This design was run with a modified .lib file in place of the original IHP SG13G2 PDK's. Gate delays, capacitances and power were changed (see the excerpt below), so these are not the results of the original IHP SG13G2. The PDK's .lef, .gds and wire RC files are unchanged.

`src/rtl/z80fi_pkg.sv`:
```
// Shared Z80FI checker definitions: store-form opcodes, fail-cause codes
// and the LD (nn) checker state encoding.
package z80fi_pkg;

    localparam logic [7:0] OP_LD_NN_A  = 8'h32;
    localparam logic [7:0] OP_LD_NN_HL = 8'h22;
    localparam logic [7:0] OP_PFX_ED   = 8'hED;
    localparam logic [7:0] OP_PFX_DD   = 8'hDD;
    localparam logic [7:0] OP_PFX_FD   = 8'hFD;

    // ED-prefixed LD (nn),dd is 01dd0011: fixed upper pair and low nibble.
    localparam logic [1:0] ED_LD_NN_DD_HI = 2'b01;
    localparam logic [3:0] ED_LD_NN_DD_LO = 4'b0011;

    typedef enum logic [2:0] {
        FAIL_NONE    = 3'd0,
        FAIL_ADDR    = 3'd1,
        FAIL_DATA    = 3'd2,
        FAIL_TIMEOUT = 3'd3,
        FAIL_OVERLAP = 3'd4,
        FAIL_STRAY   = 3'd5
    } fail_code_e;

    typedef enum logic {
        ST_IDLE,
        ST_EXPECT
    } state_e;

    function automatic logic is_index_prefix(input logic [7:0] b);
        return (b == OP_PFX_DD) || (b == OP_PFX_FD);
    endfunction

endpackage

```
`src/rtl/z80fi_ld_ext_decode.sv`:
```
// Combinational decode of the LD (nn),r store family: recognition, byte
// count, target address nn and source value.
module z80fi_ld_ext_decode
    import z80fi_pkg::*;
#(
    parameter int MAX_BYTES = 2
) (
    input  logic        valid_i,
    input  logic [31:0] insn_i,
    input  logic [2:0]  insn_len_i,
    input  logic [15:0] reg1_rdata_i,
    output logic        hit_o,
    output logic [1:0]  byte_count_o,
    output logic [15:0] nn_o,
    output logic [15:0] value_o
);

    localparam logic [1:0] MAX_C = 2'(MAX_BYTES);

    logic [1:0]  count;
    logic [7:0]  op0;
    logic [7:0]  op1;

    assign op0 = insn_i[7:0];
    assign op1 = insn_i[15:8];

    always_comb begin
        // NOTE: every output of this block gets a default first so no path
        // leaves a value held, which would otherwise infer a latch.
        count   = 2'd0;
        nn_o    = insn_i[31:16];
        value_o = reg1_rdata_i;
        if (valid_i) begin
            if (insn_len_i == 3'd3 && op0 == OP_LD_NN_A) begin
                count   = 2'd1;
                nn_o    = insn_i[23:8];
                value_o = {8'h00, reg1_rdata_i[7:0]};
            end else if (insn_len_i == 3'd3 && op0 == OP_LD_NN_HL) begin
                count = 2'd2;
                nn_o  = insn_i[23:8];
            end else if (insn_len_i == 3'd4 && op0 == OP_PFX_ED &&
                         op1[7:6] == ED_LD_NN_DD_HI && op1[3:0] == ED_LD_NN_DD_LO) begin
                count = 2'd2;
            end else if (insn_len_i == 3'd4 && is_index_prefix(op0) &&
                         op1 == OP_LD_NN_HL) begin
                count = 2'd2;
            end
        end
    end

    // Forms wider than the configured maximum are simply not recognised.
    assign hit_o        = (count != 2'd0) && (count <= MAX_C);
    assign byte_count_o = count;

endmodule

```
`config.mk`:
```
export PLATFORM = ihp-sg13g2
export DESIGN_NAME = z80fi_ld_ext_decode
export DESIGN_NICKNAME = d
export VERILOG_FILES = /design/src/rtl/z80fi_pkg.sv /design/src/rtl/z80fi_ld_ext_decode.sv
export SDC_FILE = /design/constraint.sdc
export NUM_CORES = 1
export LEC_CHECK = 0
export ABC_AREA = 1
export ABC_CLOCK_PERIOD_IN_PS = 800
export BUFFER_PORTS_ARGS = -buffer_cell sg13g2_buf_2
export CORE_AREA = 24 24 87 90
export DETAILED_ROUTE_END_ITERATION = 12
export DIE_AREA = 0 0 111 114
export LIB_FILES = /design/modified/sg13g2_stdcell_typ_1p20V_25C.lib
export MAX_ROUTING_LAYER = Metal4
export PLACE_DENSITY_LB_ADDON = 0.08
export SLEW_MARGIN = 0
export SYNTH_ARGS = -nofsm -noshare
export SYNTH_HDL_FRONTEND = slang
export SYNTH_SLANG_ARGS = --single-unit
export TNS_END_PERCENT = 5
```
`constraint.sdc`:
```
create_clock -name vclk -period 0.8
set_input_delay 0.04 -clock vclk [all_inputs]
set_output_delay 0.04 -clock vclk [all_outputs]
set_load 0.1 [all_outputs]
```
`ihp-sg13g2_excerpts/config.mk`:
```
# Some lines of ihp-sg13g2/config.mk
# The design's config.mk overrides what is set with ?=.
export DONT_USE_CELLS += \
sg13g2_lgcp_1 \
sg13g2_sighold \
sg13g2_slgcp_1 \
sg13g2_dfrbp_2
export MIN_ROUTING_LAYER    ?= Metal2
export MAX_ROUTING_LAYER    ?= Metal5
```
`ihp-sg13g2_excerpts/tech.lef`:
```
# Some lines of ihp-sg13g2/lef/sg13g2_tech.lef
LAYER Metal2
  TYPE ROUTING ;
  DIRECTION VERTICAL ;
  PITCH 0.48 ;
  WIDTH 0.20 ;
END Metal2
LAYER Metal3
  TYPE ROUTING ;
  DIRECTION HORIZONTAL ;
  PITCH 0.42 ;
  WIDTH 0.20 ;
END Metal3
LAYER Metal4
  TYPE ROUTING ;
  DIRECTION VERTICAL ;
  PITCH 0.48 ;
  WIDTH 0.20 ;
END Metal4
LAYER Metal5
  TYPE ROUTING ;
  DIRECTION HORIZONTAL ;
  PITCH 0.42 ;
  WIDTH 0.20 ;
END Metal5
# Some lines of ihp-sg13g2/lef/sg13g2_stdcell.lef
SITE CoreSite
  CLASS CORE ;
  SIZE 0.48 BY 3.78 ;
END CoreSite
```
`ihp-sg13g2_excerpts/setRC.tcl`:
```
# Some lines of ihp-sg13g2/setRC.tcl
# Resistance in kohm and capacitance in pF, per um of wire. Final timing uses extracted values instead.
set_layer_rc -layer Metal2 -resistance 2.53519E-03 -capacitance 1.69121E-04
set_layer_rc -layer Metal3 -resistance 1.54329E-03 -capacitance 1.82832E-04
set_layer_rc -layer Metal4 -resistance 6.31424E-04 -capacitance 1.66454E-04
set_layer_rc -layer Metal5 -resistance 6.84051E-04 -capacitance 8.57431E-05
set_wire_rc -signal -resistance 2.07259E-03 -capacitance 1.73072E-04
set_wire_rc -clock -resistance 2.48603E-03 -capacitance 1.44812E-04
```
`ihp-sg13g2_excerpts/modified/cells.lib`:
```
/* modified .lib (not the original values) */
/* Excerpt of the modified library that the flow read. It holds, for a selection of cell families,
   the type with the most total area after synthesis (run 1). It also covers part of the worst setup
   path after synthesis (run 1). Some of that path's arcs have their delay table, with only the
   index points near the path's slews and loads. Further tables are examples, with their first few
   index points only. Everything else is left out. */
/* /design/modified/sg13g2_stdcell_typ_1p20V_25C.lib (modified) */
library (sg13g2_stdcell_typ_1p20V_25C) {
  delay_model : table_lookup;
  capacitive_load_unit (1,pf);
  leakage_power_unit : "1pW";
  time_unit : "1ns";
  voltage_unit : "1V";
  input_threshold_pct_fall : 50;
  input_threshold_pct_rise : 50;
  nom_voltage : 1.2;
  output_threshold_pct_fall : 50;
  output_threshold_pct_rise : 50;
  slew_lower_threshold_pct_fall : 20;
  slew_lower_threshold_pct_rise : 20;
  slew_upper_threshold_pct_fall : 80;
  slew_upper_threshold_pct_rise : 80;
  power_lut_template (POWER_7x7ds1) {
    variable_1 : input_transition_time;
    variable_2 : total_output_net_capacitance;
  }
  lu_table_template (TIMING_DELAY_7x7ds1) {
    variable_1 : input_net_transition;
    variable_2 : total_output_net_capacitance;
  }
  cell (sg13g2_and2_1) {
    area : 9.072;
    cell_leakage_power : 177.517;
    pin (X) {
      direction : "output";
      function : "(A*B)";
      timing () {
        related_pin : "A";
        timing_sense : positive_unate;
        timing_type : combinational;
        cell_rise (TIMING_DELAY_7x7ds1) {
          index_1 ("0.0186, 0.0966, 0.174");
          index_2 ("0.001, 0.0234, 0.039");
          values ( \
            "0.0503861, 0.102662, 0.135877", \
            "0.0748503, 0.127866, 0.161023", \
            "0.0909044, 0.144548, 0.177876" \
          );
        }
      }
    }
    pin (A) {
      direction : "input";
      capacitance : 0.00305107;
    }
    pin (B) {
      direction : "input";
      capacitance : 0.00304334;
    }
  }
  cell (sg13g2_buf_1) {
    area : 7.2576;
    cell_leakage_power : 89.3568;
    pin (X) {
      direction : "output";
      function : "A";
      internal_power () {
        related_pin : "A";
        rise_power (POWER_7x7ds1) {
          index_1 ("0.0186, 0.0966, 0.174");
          index_2 ("0.001, 0.0234, 0.039");
          values ( \
            "0.00554299, 0.00594069, 0.00593047", \
            "0.00527976, 0.00560574, 0.00568023", \
            "0.00531661, 0.00555574, 0.0055641" \
          );
        }
      }
    }
    pin (A) {
      direction : "input";
      capacitance : 0.00262553;
    }
  }
  cell (sg13g2_buf_4) {
    area : 14.5152;
    pin (X) {
      direction : "output";
      function : "A";
      timing () {
        related_pin : "A";
        timing_sense : positive_unate;
        timing_type : combinational;
        cell_fall (TIMING_DELAY_7x7ds1) {
          index_1 ("0.0186, 0.0966");
          index_2 ("0.001, 0.0936");
          values ( \
            "0.0499557, 0.101317", \
            "0.0798761, 0.132044" \
          );
        }
      }
    }
    pin (A) {
      direction : "input";
      capacitance : 0.00429449;
    }
  }
  cell (sg13g2_inv_4) {
    area : 10.8864;
    cell_leakage_power : 307.306;
    pin (Y) {
      direction : "output";
      function : "!(A)";
      timing () {
        related_pin : "A";
        timing_sense : negative_unate;
        timing_type : combinational;
        cell_fall (TIMING_DELAY_7x7ds1) {
          index_1 ("0.0186, 0.0966");
          index_2 ("0.001, 0.0936, 0.156");
          values ( \
            "0.0214693, 0.0951909, 0.141165", \
            "0.042214, 0.155334, 0.205347" \
          );
        }
      }
    }
    pin (A) {
      direction : "input";
      capacitance : 0.0161584;
    }
  }
  cell (sg13g2_nand2_1) {
    area : 7.2576;
    cell_leakage_power : 101.557;
    pin (Y) {
      direction : "output";
      function : "!(A*B)";
      internal_power () {
        related_pin : "B";
        rise_power (POWER_7x7ds1) {
          index_1 ("0.0186, 0.0966");
          index_2 ("0.001, 0.0234, 0.039");
          values ( \
            "0.00197569, 0.00212513, 0.00210013", \
            "0.00182118, 0.00198725, 0.00199251" \
          );
        }
      }
    }
    pin (A) {
      direction : "input";
      capacitance : 0.00369399;
    }
    pin (B) {
      direction : "input";
      capacitance : 0.00381199;
    }
  }
  cell (sg13g2_nand2b_2) {
    area : 14.5152;
    pin (Y) {
      direction : "output";
      function : "!(!A_N*B)";
      timing () {
        related_pin : "B";
        timing_sense : negative_unate;
        timing_type : combinational;
        cell_fall (TIMING_DELAY_7x7ds1) {
          index_1 ("0.0186, 0.0966");
          index_2 ("0.001, 0.0468, 0.078");
          values ( \
            "0.0272215, 0.127805, 0.19386", \
            "0.0480629, 0.168672, 0.235472" \
          );
        }
      }
    }
    pin (A_N) {
      direction : "input";
      capacitance : 0.00281559;
    }
    pin (B) {
      direction : "input";
      capacitance : 0.00718804;
    }
  }
  cell (sg13g2_nor2_1) {
    area : 7.2576;
    pin (Y) {
      direction : "output";
      function : "!(A+B)";
      timing () {
        related_pin : "B";
        timing_sense : negative_unate;
        timing_type : combinational;
        cell_rise (TIMING_DELAY_7x7ds1) {
          index_1 ("0.0186, 0.0966");
          index_2 ("0.001, 0.0234");
          values ( \
            "0.0287094, 0.135986", \
            "0.0472378, 0.164582" \
          );
        }
      }
    }
    pin (A) {
      direction : "input";
      capacitance : 0.00367922;
    }
    pin (B) {
      direction : "input";
      capacitance : 0.00353206;
    }
  }
  cell (sg13g2_nor2b_1) {
    area : 9.072;
    cell_leakage_power : 186.269;
    pin (Y) {
      direction : "output";
      function : "!(A+!B_N)";
      timing () {
        related_pin : "A";
        timing_sense : negative_unate;
        timing_type : combinational;
        cell_fall (TIMING_DELAY_7x7ds1) {
          index_1 ("0.3294, 0.6408, 1.263");
          index_2 ("0.0648, 0.108, 0.18");
          values ( \
            "0.275008, 0.364214, 0.498335", \
            "0.37265, 0.484114, 0.639965", \
            "0.514607, 0.666399, 0.865526" \
          );
        }
      }
      internal_power () {
        related_pin : "B_N";
        rise_power (POWER_7x7ds1) {
          index_1 ("0.0186, 0.0966, 0.174");
          index_2 ("0.001, 0.0234");
          values ( \
            "0.00401657, 0.00417054", \
            "0.00392486, 0.00412194", \
            "0.00389416, 0.00407518" \
          );
        }
      }
    }
    pin (A) {
      direction : "input";
      capacitance : 0.00353741;
    }
    pin (B_N) {
      direction : "input";
      capacitance : 0.00274178;
    }
  }
}
```
Results with the modified .lib:
== After elaboration in Yosys (flattened, before gate mapping) ==
Cells that the tools add are included.

* Flip-flop bits (word level): 0
* Input bits: 52
* Output and inout bits: 35
* Word-level logic and storage cells: 31

* Order comparisons: 1
* Equality and inequality tests: 10
* Multiplexer cells: 10
* Reduce and logical (&&, ||, !) cells: 10

{| class="wikitable"
|+ Operators with widths
! kind !! number
|-
| 2-to-1 mux 16 bit || 5
|-
| equality test 8 x 6 -> 1 bit (second input constant) || 3
|-
| equality test 8 bit (second input constant) || 3
|-
| 2-to-1 mux 2 bit || 5
|-
| logical AND 1 bit || 8
|-
| equality test 4 x 2 -> 1 bit (second input constant) || 1
|-
| equality test 3 x 2 -> 1 bit (second input constant) || 1
|-
| equality test 3 bit (second input constant) || 1
|-
| equality test 2 x 1 -> 1 bit (second input constant) || 1
|-
| less-or-equal comparator 2 bit (second input constant) || 1
|-
| nonzero test 2 bit || 1
|-
| logical OR 1 bit || 1
|}

== Depth between registers and ports, before layout ==
Gate-level depths: netlist (run 1).

* Depth after elaboration: 11
* Mapped depth: 9
* Depth with buffers taken out: 7

== Least setup slack after synthesis (run 1) ==
Ideal clock, no wire load.

* Path type: input to output
* Start: input port insn_i[1]
* End: output port value_o[10]
* Arrival time: 1091 ps
* Required time: 760 ps
* Setup slack: -331 ps
* Stages on the path: 8
* Path buffers: 1
* Cells stage by stage: inv_4 -> nor2_1 -> nand2_2 -> nor2_1 -> nand2b_2 -> buf_4 -> nor2_2 -> nor2b_1

* Cells in the longest elaborated chain, start to end: 4

{| class="wikitable"
|+ Ends and longest elaborated chain
! item !! RTL line !! RTL
|-
| start: declaration || z80fi_ld_ext_decode.sv:9 || <nowiki>input logic [31:0] insn_i,</nowiki>
|-
| equality test 8 x 6 -> 1 bit || z80fi_ld_ext_decode.sv:34 || <nowiki>if (insn_len_i == 3'd3 && op0 == OP_LD_NN_A) begin</nowiki>
|-
| logical AND 1 bit || z80fi_ld_ext_decode.sv:34 ||
|-
| 2-to-1 mux 16 bit || z80fi_ld_ext_decode.sv:34 ||
|-
| 2-to-1 mux 16 bit || z80fi_ld_ext_decode.sv:33 || <nowiki>if (valid_i) begin</nowiki>
|-
| end: declaration || z80fi_ld_ext_decode.sv:15 || <nowiki>output logic [15:0] value_o</nowiki>
|}

No other way between the ends.

== Worst setup path after layout (run 1) ==
* Start: input port insn_i[1]
* End: output port value_o[12]

The elaborated chain is that of the path after synthesis.

== Cells and area after synthesis (run 1), for the excerpt's cell types ==
{| class="wikitable"
|+ Instances and area
! cell !! number !! area of all instances (um^2)
|-
| nand2_1 || 59 || 428.2
|-
| nor2b_1 || 12 || 108.9
|-
| buf_1 || 8 || 58.1
|-
| nor2_1 || 7 || 50.8
|-
| buf_4 || 2 || 29.0
|-
| and2_1 || 2 || 18.1
|-
| nand2b_2 || 1 || 14.5
|-
| inv_4 || 1 || 10.9
|-
| types not in the excerpt (9) || 10 || 116.1
|-
| total || 102 || 834.6
|}

== Worst setup path after synthesis (run 1), arc by arc ==
Ideal clock, no wire load.

* Path type: input to output
* Input arrival: 0.0400 ns

{| class="wikitable"
|+ Arcs
! cell !! arc !! transitions !! input slew (ns) !! load capacitance (pF) !! cell delay (ns)
|-
| inv_4 || A to Y || rise to fall || 0.0000 || 0.0071 || 0.0208
|-
| nor2_1 || B to Y || fall to rise || 0.0118 || 0.0073 || 0.0569
|-
| nand2_2 || A to Y || rise to fall || 0.0621 || 0.0100 || 0.0608
|-
| nor2_1 || B to Y || fall to rise || 0.0486 || 0.0073 || 0.0671
|-
| nand2b_2 || B to Y || rise to fall || 0.0671 || 0.0041 || 0.0479
|-
| buf_4 || A to X || fall to fall || 0.0342 || 0.0362 || 0.0755
|-
| nor2_2 || B to Y || fall to rise || 0.0339 || 0.1290 || 0.3340
|-
| nor2b_1 || A to Y || rise to fall || 0.4372 || 0.1000 || 0.3878
|}

* Arrival time: 1.0907 ns
* Required time: 0.7600 ns
* Setup slack: -0.3307 ns

Results with the modified .lib:
==> results of run 1 <==
-- cell families (layout without fill, tap and decap cells) --
kind of cell | Yosys count | count (layout) | share of synthesized area
buffers and inverters | 13 | 93 | 0.152
AND/OR/NAND/NOR | 89 | 89 | 0.848
-- how the worst max path moves through the flow --
stage	start	end
floorplan	insn_i[1]	value_o[10]
global placement	insn_i[6]	nn_o[13]
detailed placement	insn_i[1]	nn_o[3]
CTS	insn_i[6]	nn_o[3]
global route	insn_i[5]	value_o[12]
finish	insn_i[1]	value_o[12]
-- through the flow --
stage / cells / power [mW] / area (um^2) / setup TNS (ns) / hold WS, ns
after floorplan: 102 / 0.349 / 864 / -4.59 / 0.227
after CTS: 181 / 0.653 / 2640 / -0.0198 / 0.0804
after global routing: 182 / 0.710 / 2860 / -0.590 / 0.0807
after detailed placement: 180 / 0.650 / 2580 / -0.484 / 0.0804
after global placement: 180 / 0.645 / 2580 / -0.179 / 0.0804
final: 182 / 0.687 / 2860 / 0 / 0.0801
-- cell usage after synthesis (all sizes together) --
master / number
nand2: 60
nor2b: 12
buf: 11
nor2: 8
and2: 2
inv: 2
nand2b: 2
nand3: 2
nor3: 2
nand3b: 1
-- power groups by stage --
| stage | sequential (mW) | clock (mW) | combinational (mW) |
|---|---|---|---|
| 2_1_floorplan | 0 | 0 | 0.349 |
| 3_3_place_gp | 0 | 0 | 0.645 |
| 3_5_place_dp | 0 | 0 | 0.650 |
| 4_1_cts | 0 | 0 | 0.653 |
| 5_1_grt | 0 | 0 | 0.710 |
-- metal layers --
metal	GRT usage	up-vias
Metal1	-	462
Metal2	0.113	351
Metal3	0.0750	4
Metal4	0.000386	0
Metal5	-	-
-- final cells by class --
type | instances | area (um^2) | area share
timing repair buffer | 91 | 1970 | 0.687
multi-input combinational | 89 | 871 | 0.305
inverter | 2 | 23.6 | 0.00825
-- repair_timing --
action                                  in CTS  in global routing
gates cloned                                 0                  0
resized for setup                            8                 42
setup buffers                                1                  2
endpoints found under the setup margin      20                 26
pin swaps                                    1                 19
==> metrics.yaml, run 1 <==
power_and_ir_drop:
  p_leak_nw: 113
  p_int_uw: 338
  top_power_group: "combinational cells"
  p_switching_uw: 348
  p_seq_uw: 0
  p_per_area_mw_per_mm2: 240
  vdd_drop_max_v: 0.00193
  switching_share: 0.508
  seq_power_share: 0
  comb_power_uw: 687
  pwr-share-comb: 1.000
drt:
  wirelength_mm: 4.60
  wl_metal4_um: 31
  postRouteAntennaNets: 0
  wl_metal3_mm: 2.07
  drtPass1Iterations: 4
  vias_per_cell: 4.49
  routed.top_layer: "Metal4"
  avgRoutedWirePerCell_um: 25.3
  wl_metal2_mm: 2.50
  drt_iter0_markers: 27
  vias: 817
  post-route-drc-count: 0
timing:
  min_period_over_period: 0.986
  tightest_slew_ns: 0.129
  drv_fanout: 0
  slew_headroom: 0.949
  setup_viol: 0
  fmax_mhz: 1270
  rsz0062_at_grt: "yes"
  slew_violations: 0
  hold_viol: 0
  final.setup.worst_slack_ns: 0.0115
  period_needed_ns: 0.788
logic_synthesis:
  syn_area_um2: 835
  ys_seq_area_frac: 0
  yosysTopAreaCell: "nand2_1"
  synthTopCellsByArea: "nand2_1 (51%), nor2b_1 (13%), buf_1 (7.0%)"
  syn-num-nets: 154
  post-synth-top-area-fraction: 0.513
  synth.distinct_cells: 17
  ys.warnings.count: 1
  synthCells: 102
  syn_area_per_cell_um2: 8.18
setup_path:
  cpMostUsedCell: "nor2_2"
  path_delay_family: "simple AND/OR/NAND/NOR gates"
  end_kind: "output port"
  crit_path_max_incr_delay_ns: 0.10
  cp.depth: 11
  criticalPathCategory: "in -> out"
  path_buf_inv: 5
  start_kind: "input port"
  path_max_fanout: 7
  critPathSlowestCell: "buf_4"
  critPathArrivalTime_ns: 0.75
  required_ns: 0.76
  crit_chain: "buf_16, inv_8, nor2_2, nand2_2, nor2_2, nand2b_2, buf_8, nor2_2, buf_4, nor2b_2, buf_16"
die:
  dieArea_mm2: 0.0127
  initial_core_util: 0.219
  die_h_um: 114
  ios: 87
  tap_cells: 0
  rows: 16
  core_mm2: 0.00380
  fp.dieW_um: 111
layout:
  fin_nets: 236
  antenna_cells: 0
  area_delta_synth_final_pct: 243
  design.seq.count: 0
  nClkBuffers: 0
  fill_cells: 169
  final_core_util: 0.752
  regArea_um2: 0
  final_layout_size_suffix_gt1_frac: 0.731
  final_cell_mix: "buf_2 (43), nand2_2 (34), buf_16 (28)"
  layout_commonest_cell: "buf_2"
min_path:
  worst_hold_path.num_cells: 0
  hold_end: "value_o[5]"
  worstHoldStart: "reg1_rdata_i[5]"
  hp-class: "in -> out"
grt:
  track_usage: 0.0641
  grt_pass1_wl_mm: 6.23
  grt_pass1_vias: 848
  grt_remaining_overflow: 0
  grt_max_degree: 9
  grt_antenna_before_repair: 0
cts:
  cts_hold_buf: 0
outcome:
  outcome: "completed"
flow_run:
  cap_viol_max_count: 0
placement:
  hpwl_mm: 4.19
  pre_cts_slack_ns: -0.0703
  gp_congestion: 0.730
  portBuffers: 71
(Power assumes the default switching activity.)
==> inputs of run 2 (changes only) <==
--- a/config.mk
+++ b/config.mk
@@ -13,7 +13,7 @@
 export DIE_AREA = 0 0 111 114
 export LIB_FILES = /design/modified/sg13g2_stdcell_typ_1p20V_25C.lib
 export MAX_ROUTING_LAYER = Metal4
-export PLACE_DENSITY_LB_ADDON = 0.08
+export PLACE_DENSITY = 0.57
 export SLEW_MARGIN = 0
 export SYNTH_ARGS = -nofsm -noshare
 export SYNTH_HDL_FRONTEND = slang
Results with the modified .lib:
==> metrics.yaml, run 2 (same netlist as run 1, synthesis figures left out) <==
grt:
  grtUsagemetal2: 0.142
  grtUsagemetal4: 0
  grt_pass1_vias: 938
  track_usage: 0.0718
  grt_antenna_before_repair: 0
  grt_remaining_overflow: 0
  grt_busiest_layer: "Metal2"
  grt_use_metal3: 0.0727
  grt_pass1_wl_mm: 7.02
  grt_max_degree: 9
drt:
  postRouteAntennaNets: 0
  vias_per_cell: 4.70
  vias: 898
  post-route-drc-count: 0
  drtPass1Iterations: 4
  wirelength_mm: 5.18
  avgRoutedWirePerCell_um: 27.1
  drt_iter0_markers: 68
placement:
  gp_congestion: 0.701
  hpwl_mm: 4.49
  pre_cts_slack_ns: -0.0964
  dpl_cell_area_mm2: 0.00256
  portBuffers: 71
timing:
  min_period_over_period: 0.979
  rsz0062_at_grt: "yes"
  period_needed_ns: 0.783
  hold_viol: 0
  slew_violations: 0
  fmax_mhz: 1280
  drv_fanout: 0
  tightest_slew_ns: 0.138
  final.setup.worst_slack_ns: 0.0167
  setup_viol: 0
  slew_headroom: 0.945
layout:
  fin_nets: 245
  fill_cells: 150
  nClkBuffers: 0
  final_cell_mix: "buf_2 (43), nand2_2 (38), buf_16 (26)"
  antenna_cells: 0
  regArea_um2: 0
  layout_commonest_cell: "buf_2"
  design.seq.count: 0
  design_area_mm2: 0.00292
  area_delta_synth_final_pct: 249
  final_layout_size_suffix_gt1_frac: 0.717
flow_run:
  cap_viol_max_count: 0
setup_path:
  path_buf_inv: 5
  path_delay_family: "buffers and inverters"
  critPathArrivalTime_ns: 0.74
  start_kind: "input port"
  crit_path_max_incr_delay_ns: 0.11
  required_ns: 0.76
  path_max_fanout: 4
  critPathSlowestCell: "nand3b_1"
  cpMostUsedCell: "buf_8"
  end_kind: "output port"
  crit_chain: "buf_8, nand3b_1, buf_1, nor3_2, buf_8, buf_2, nand2_1, nand2_2, buf_16"
  criticalPathCategory: "in -> out"
power_and_ir_drop:
  seq_power_share: 0
  p_int_uw: 332
  switching_share: 0.517
  p_per_area_mw_per_mm2: 236
  p_total_uw: 688
  p_switching_uw: 356
  comb_power_uw: 688
  vdd_drop_max_v: 0.00560
  pwr-share-comb: 1.000
  top_power_group: "combinational cells"
  p_leak_nw: 112
  p_seq_uw: 0
die:
  rows: 16
  initial_core_util: 0.219
  die_h_um: 114
  ios: 87
  dieArea_mm2: 0.0127
  fp.dieW_um: 111
  tap_cells: 0
  core_mm2: 0.00380
outcome:
  outcome: "completed"
min_path:
  hp-class: "in -> out"
cts:
  cts_hold_buf: 0
[run 2: cell count changes in the layout (fill, tap and decap cells not counted)]
cell,before,now
inv_4,0,1
nand2_1,26,22
buf_1,8,17
inv_8,1,0
buf_8,8,13
nand2_2,34,38
buf_4,4,1
buf_16,28,26
[run 2: power by group through the flow]
stage | registers [mW] | clock network (mW) | logic (mW)
floorplan | 0 | 0 | 0.349
global placement | 0 | 0 | 0.643
detailed placement | 0 | 0 | 0.652
CTS | 0 | 0 | 0.671
global route | 0 | 0 | 0.714
[run 2: through the flow]
step	hold slack, ns	cells	util	TNS (ns)
3_5_place_dp	0.0804	184	0.672	-1.38
4_1_cts	0.0804	186	0.707	-0.0785
5_1_grt	0.0806	191	0.767	-0.422
2_1_floorplan	0.227	102	-	-4.59
3_3_place_gp	0.0804	184	0.672	-0.574
6_report	0.0801	191	0.767	0
[run 2: path summary, 6_finish.rpt]
| path | end | startpoint | depth (start not counted) |
|---|---|---|---|
| setup / recovery | nn_o[6] | insn_i[6] | 9 |
| hold / removal | value_o[1] | reg1_rdata_i[1] | 0 |
[run 2: what timing repair did]
item                                    CTS  global route
pin swaps                                 4            11
endpoints found under the setup margin   25            26
setup buffers                             2             5
gates resized for setup                  27            30
hold endpoints to repair                  0             0
[run 2: cell type report]
class,count,area (um^2),area share
inverter,2,16.3,0.00560
timing repair buffer,100,2010,0.691
multi-input combinational,89,885,0.304
[run 2: metal layers]
layer	vias to the layer above	wire length (um)
Metal5	-	0
Metal4	0	42
Metal3	6	2010
Metal2	414	3130
Metal1	478	-
==> inputs of run 3 (changes only) <==
--- a/config.mk
+++ b/config.mk
@@ -5,7 +5,6 @@
 export SDC_FILE = /design/constraint.sdc
 export NUM_CORES = 1
 export LEC_CHECK = 0
-export ABC_AREA = 1
 export ABC_CLOCK_PERIOD_IN_PS = 800
 export BUFFER_PORTS_ARGS = -buffer_cell sg13g2_buf_2
 export CORE_AREA = 24 24 87 90
@@ -13,7 +12,7 @@
 export DIE_AREA = 0 0 111 114
 export LIB_FILES = /design/modified/sg13g2_stdcell_typ_1p20V_25C.lib
 export MAX_ROUTING_LAYER = Metal4
-export PLACE_DENSITY = 0.57
+export PLACE_DENSITY = 0.53
 export SLEW_MARGIN = 0
 export SYNTH_ARGS = -nofsm -noshare
 export SYNTH_HDL_FRONTEND = slang
Results with the modified .lib:
==> metrics.yaml, run 3 <==
layout:
  design.seq.count: 0
  layout_commonest_cell: "buf_2"
  final_core_util: 0.660
  area_delta_synth_final_pct: 257
  antenna_cells: 0
  nClkBuffers: 0
  regArea_um2: 0
  final_cell_mix: "buf_2 (47), buf_16 (27), mux2_2 (16)"
  final_layout_size_suffix_gt1_frac: 0.764
  fill_cells: 181
  fin_nets: 194
placement:
  hpwl_mm: 4.09
  portBuffers: 71
  gp_congestion: 0.758
timing:
  rsz0062_at_grt: "yes"
  slew_violations: 0
  fmax_mhz: 1050
  final.setup.worst_slack_ns: -0.155
  tightest_slew_ns: 0.123
  hold_viol: 0
  slew_headroom: 0.951
  period_needed_ns: 0.955
  setup_viol: 26
  min_period_over_period: 1.19
  drv_fanout: 0
drt:
  drtPass1Iterations: 3
  postRouteAntennaNets: 0
  vias_per_cell: 4.58
  avgRoutedWirePerCell_um: 30.5
  wirelength_mm: 4.28
  post-route-drc-count: 0
  wl_metal2_mm: 2.30
  drt_iter0_markers: 38
  vias: 641
  wl_metal3_mm: 1.97
  wl_metal4_um: 2
die:
  fp.dieW_um: 111
  tap_cells: 0
  core_mm2: 0.00380
  rows: 16
  initial_core_util: 0.185
  ios: 87
  die_h_um: 114
  dieArea_mm2: 0.0127
power_and_ir_drop:
  p_seq_uw: 0
  seq_power_share: 0
  p_switching_uw: 320
  p_total_uw: 663
  switching_share: 0.482
  p_int_uw: 343
  p_per_area_mw_per_mm2: 264
  comb_power_uw: 663
  top_power_group: "combinational cells"
  vdd_drop_max_v: 0.00163
  p_leak_nw: 134
  pwr-share-comb: 1.000
flow_run:
  cap_viol_max_count: 0
setup_path:
  crit_chain: "buf_8, or4_1, nor4_2, buf_2, buf_8, mux2_2, buf_16"
  required_ns: 0.76
  start_kind: "input port"
  cpMostUsedCell: "buf_8"
  critPathSlowestCell: "mux2_2"
  worstSetupStartpoint: "insn_len_i[2]"
  end_kind: "output port"
  path_max_fanout: 7
  crit_end: "nn_o[13]"
  critPathArrivalTime_ns: 0.91
  criticalPathCategory: "in -> out"
  crit_path_max_incr_delay_ns: 0.28
cts:
  post-cts-setup-buffers: 0
  cts_hold_buf: 0
outcome:
  outcome: "finished, violations left"
  violations: "negative setup slack"
grt:
  grt_max_degree: 9
  grt_remaining_overflow: 0
  grt_antenna_before_repair: 0
  track_usage: 0.0626
  grt_pass1_wl_mm: 5.98
  grt_pass1_vias: 725
min_path:
  hp-class: "in -> out"
logic_synthesis:
  synthTopCellsByArea: "mux2_2 (43%), and2_1 (12%), buf_1 (8.3%)"
  ys_seq_area_frac: 0
  yosysTopAreaCell: "mux2_2"
  post-synth-top-area-fraction: 0.426
  ys.warnings.count: 1
  synthCells: 57
  synth_common_cells: "mux2_2 (15), and2_1 (9), buf_1 (8)"
  syn-num-nets: 109
  synth.distinct_cells: 20
  syn_area_um2: 702
  syn_area_per_cell_um2: 12.3
  yosysMostFrequentCell: "mux2_2"
-- run 3: area by class of cell --
class	instances	area, um^2	share of cell area
Inverter	4	23.6	0.00940
Timing Repair Buffer	92	1870	0.745
Multi-Input combinational cell	44	615	0.245
-- run 3: stage by stage --
step	setup TNS, ns	std cells	worst slack, ns	cell area (um^2)	hold WS, ns
3_3_place_gp	-3.46	140	-0.147	2450	0.0804
5_1_grt	-4.90	140	-0.222	2510	0.0807
3_5_place_dp	-3.71	140	-0.167	2450	0.0804
6_report	-3.08	140	-0.155	2510	0.0801
2_1_floorplan	-8.38	57	-0.347	706	0.289
4_1_cts	-3.30	140	-0.163	2490	0.0804
-- run 3: logic make-up after synthesis --
group           Yosys count  share of synthesized area
mux                      16                      0.452
buf+inv                  13                      0.147
simple gates             25                      0.362
compound gates            3                     0.0388
-- run 3: worst min-delay path by stage --
| stage | endpoint | from | slack (ns) | cells after the start |
|---|---|---|---|---|
| after detailed placement | value_o[1] | reg1_rdata_i[1] | 0.08 | 0 |
| final | value_o[4] | reg1_rdata_i[4] | 0.08 | 0 |
| after global placement | value_o[1] | reg1_rdata_i[1] | 0.08 | 0 |
| after CTS | value_o[1] | reg1_rdata_i[1] | 0.08 | 0 |
| after floorplan | value_o[10] | reg1_rdata_i[10] | 0.29 | 1 |
| after global routing | value_o[1] | reg1_rdata_i[1] | 0.08 | 0 |
-- run 3: worst max-delay path: cells and delay by family --
kind	cells	cell delay (ns)
muxes	1	0.28
and+or+nand+nor	2	0.28
buffers and inverters	4	0.31
-- run 3: what timing repair did --
action / CTS / global route
gates resized for setup: 12 / 1
pin swaps: 7 / 1
gates cloned: 0 / 0
endpoints found under the setup margin: 26 / 27
-- run 3: routing by layer --
metal   GRT usage  vias up  share of wire
Metal4          0        0        0.00047
Metal5          -        -              0
Metal1          -      358              -
Metal3     0.0722        2           0.46
Metal2      0.112      281           0.54
-- run 3: power by group through the flow --
stage | Clock (mW) | Combinational, mW | Sequential [mW]
floorplan | 0 | 0.355 | 0
global placement | 0 | 0.642 | 0
detailed placement | 0 | 0.651 | 0
CTS | 0 | 0.665 | 0
global route | 0 | 0.685 | 0
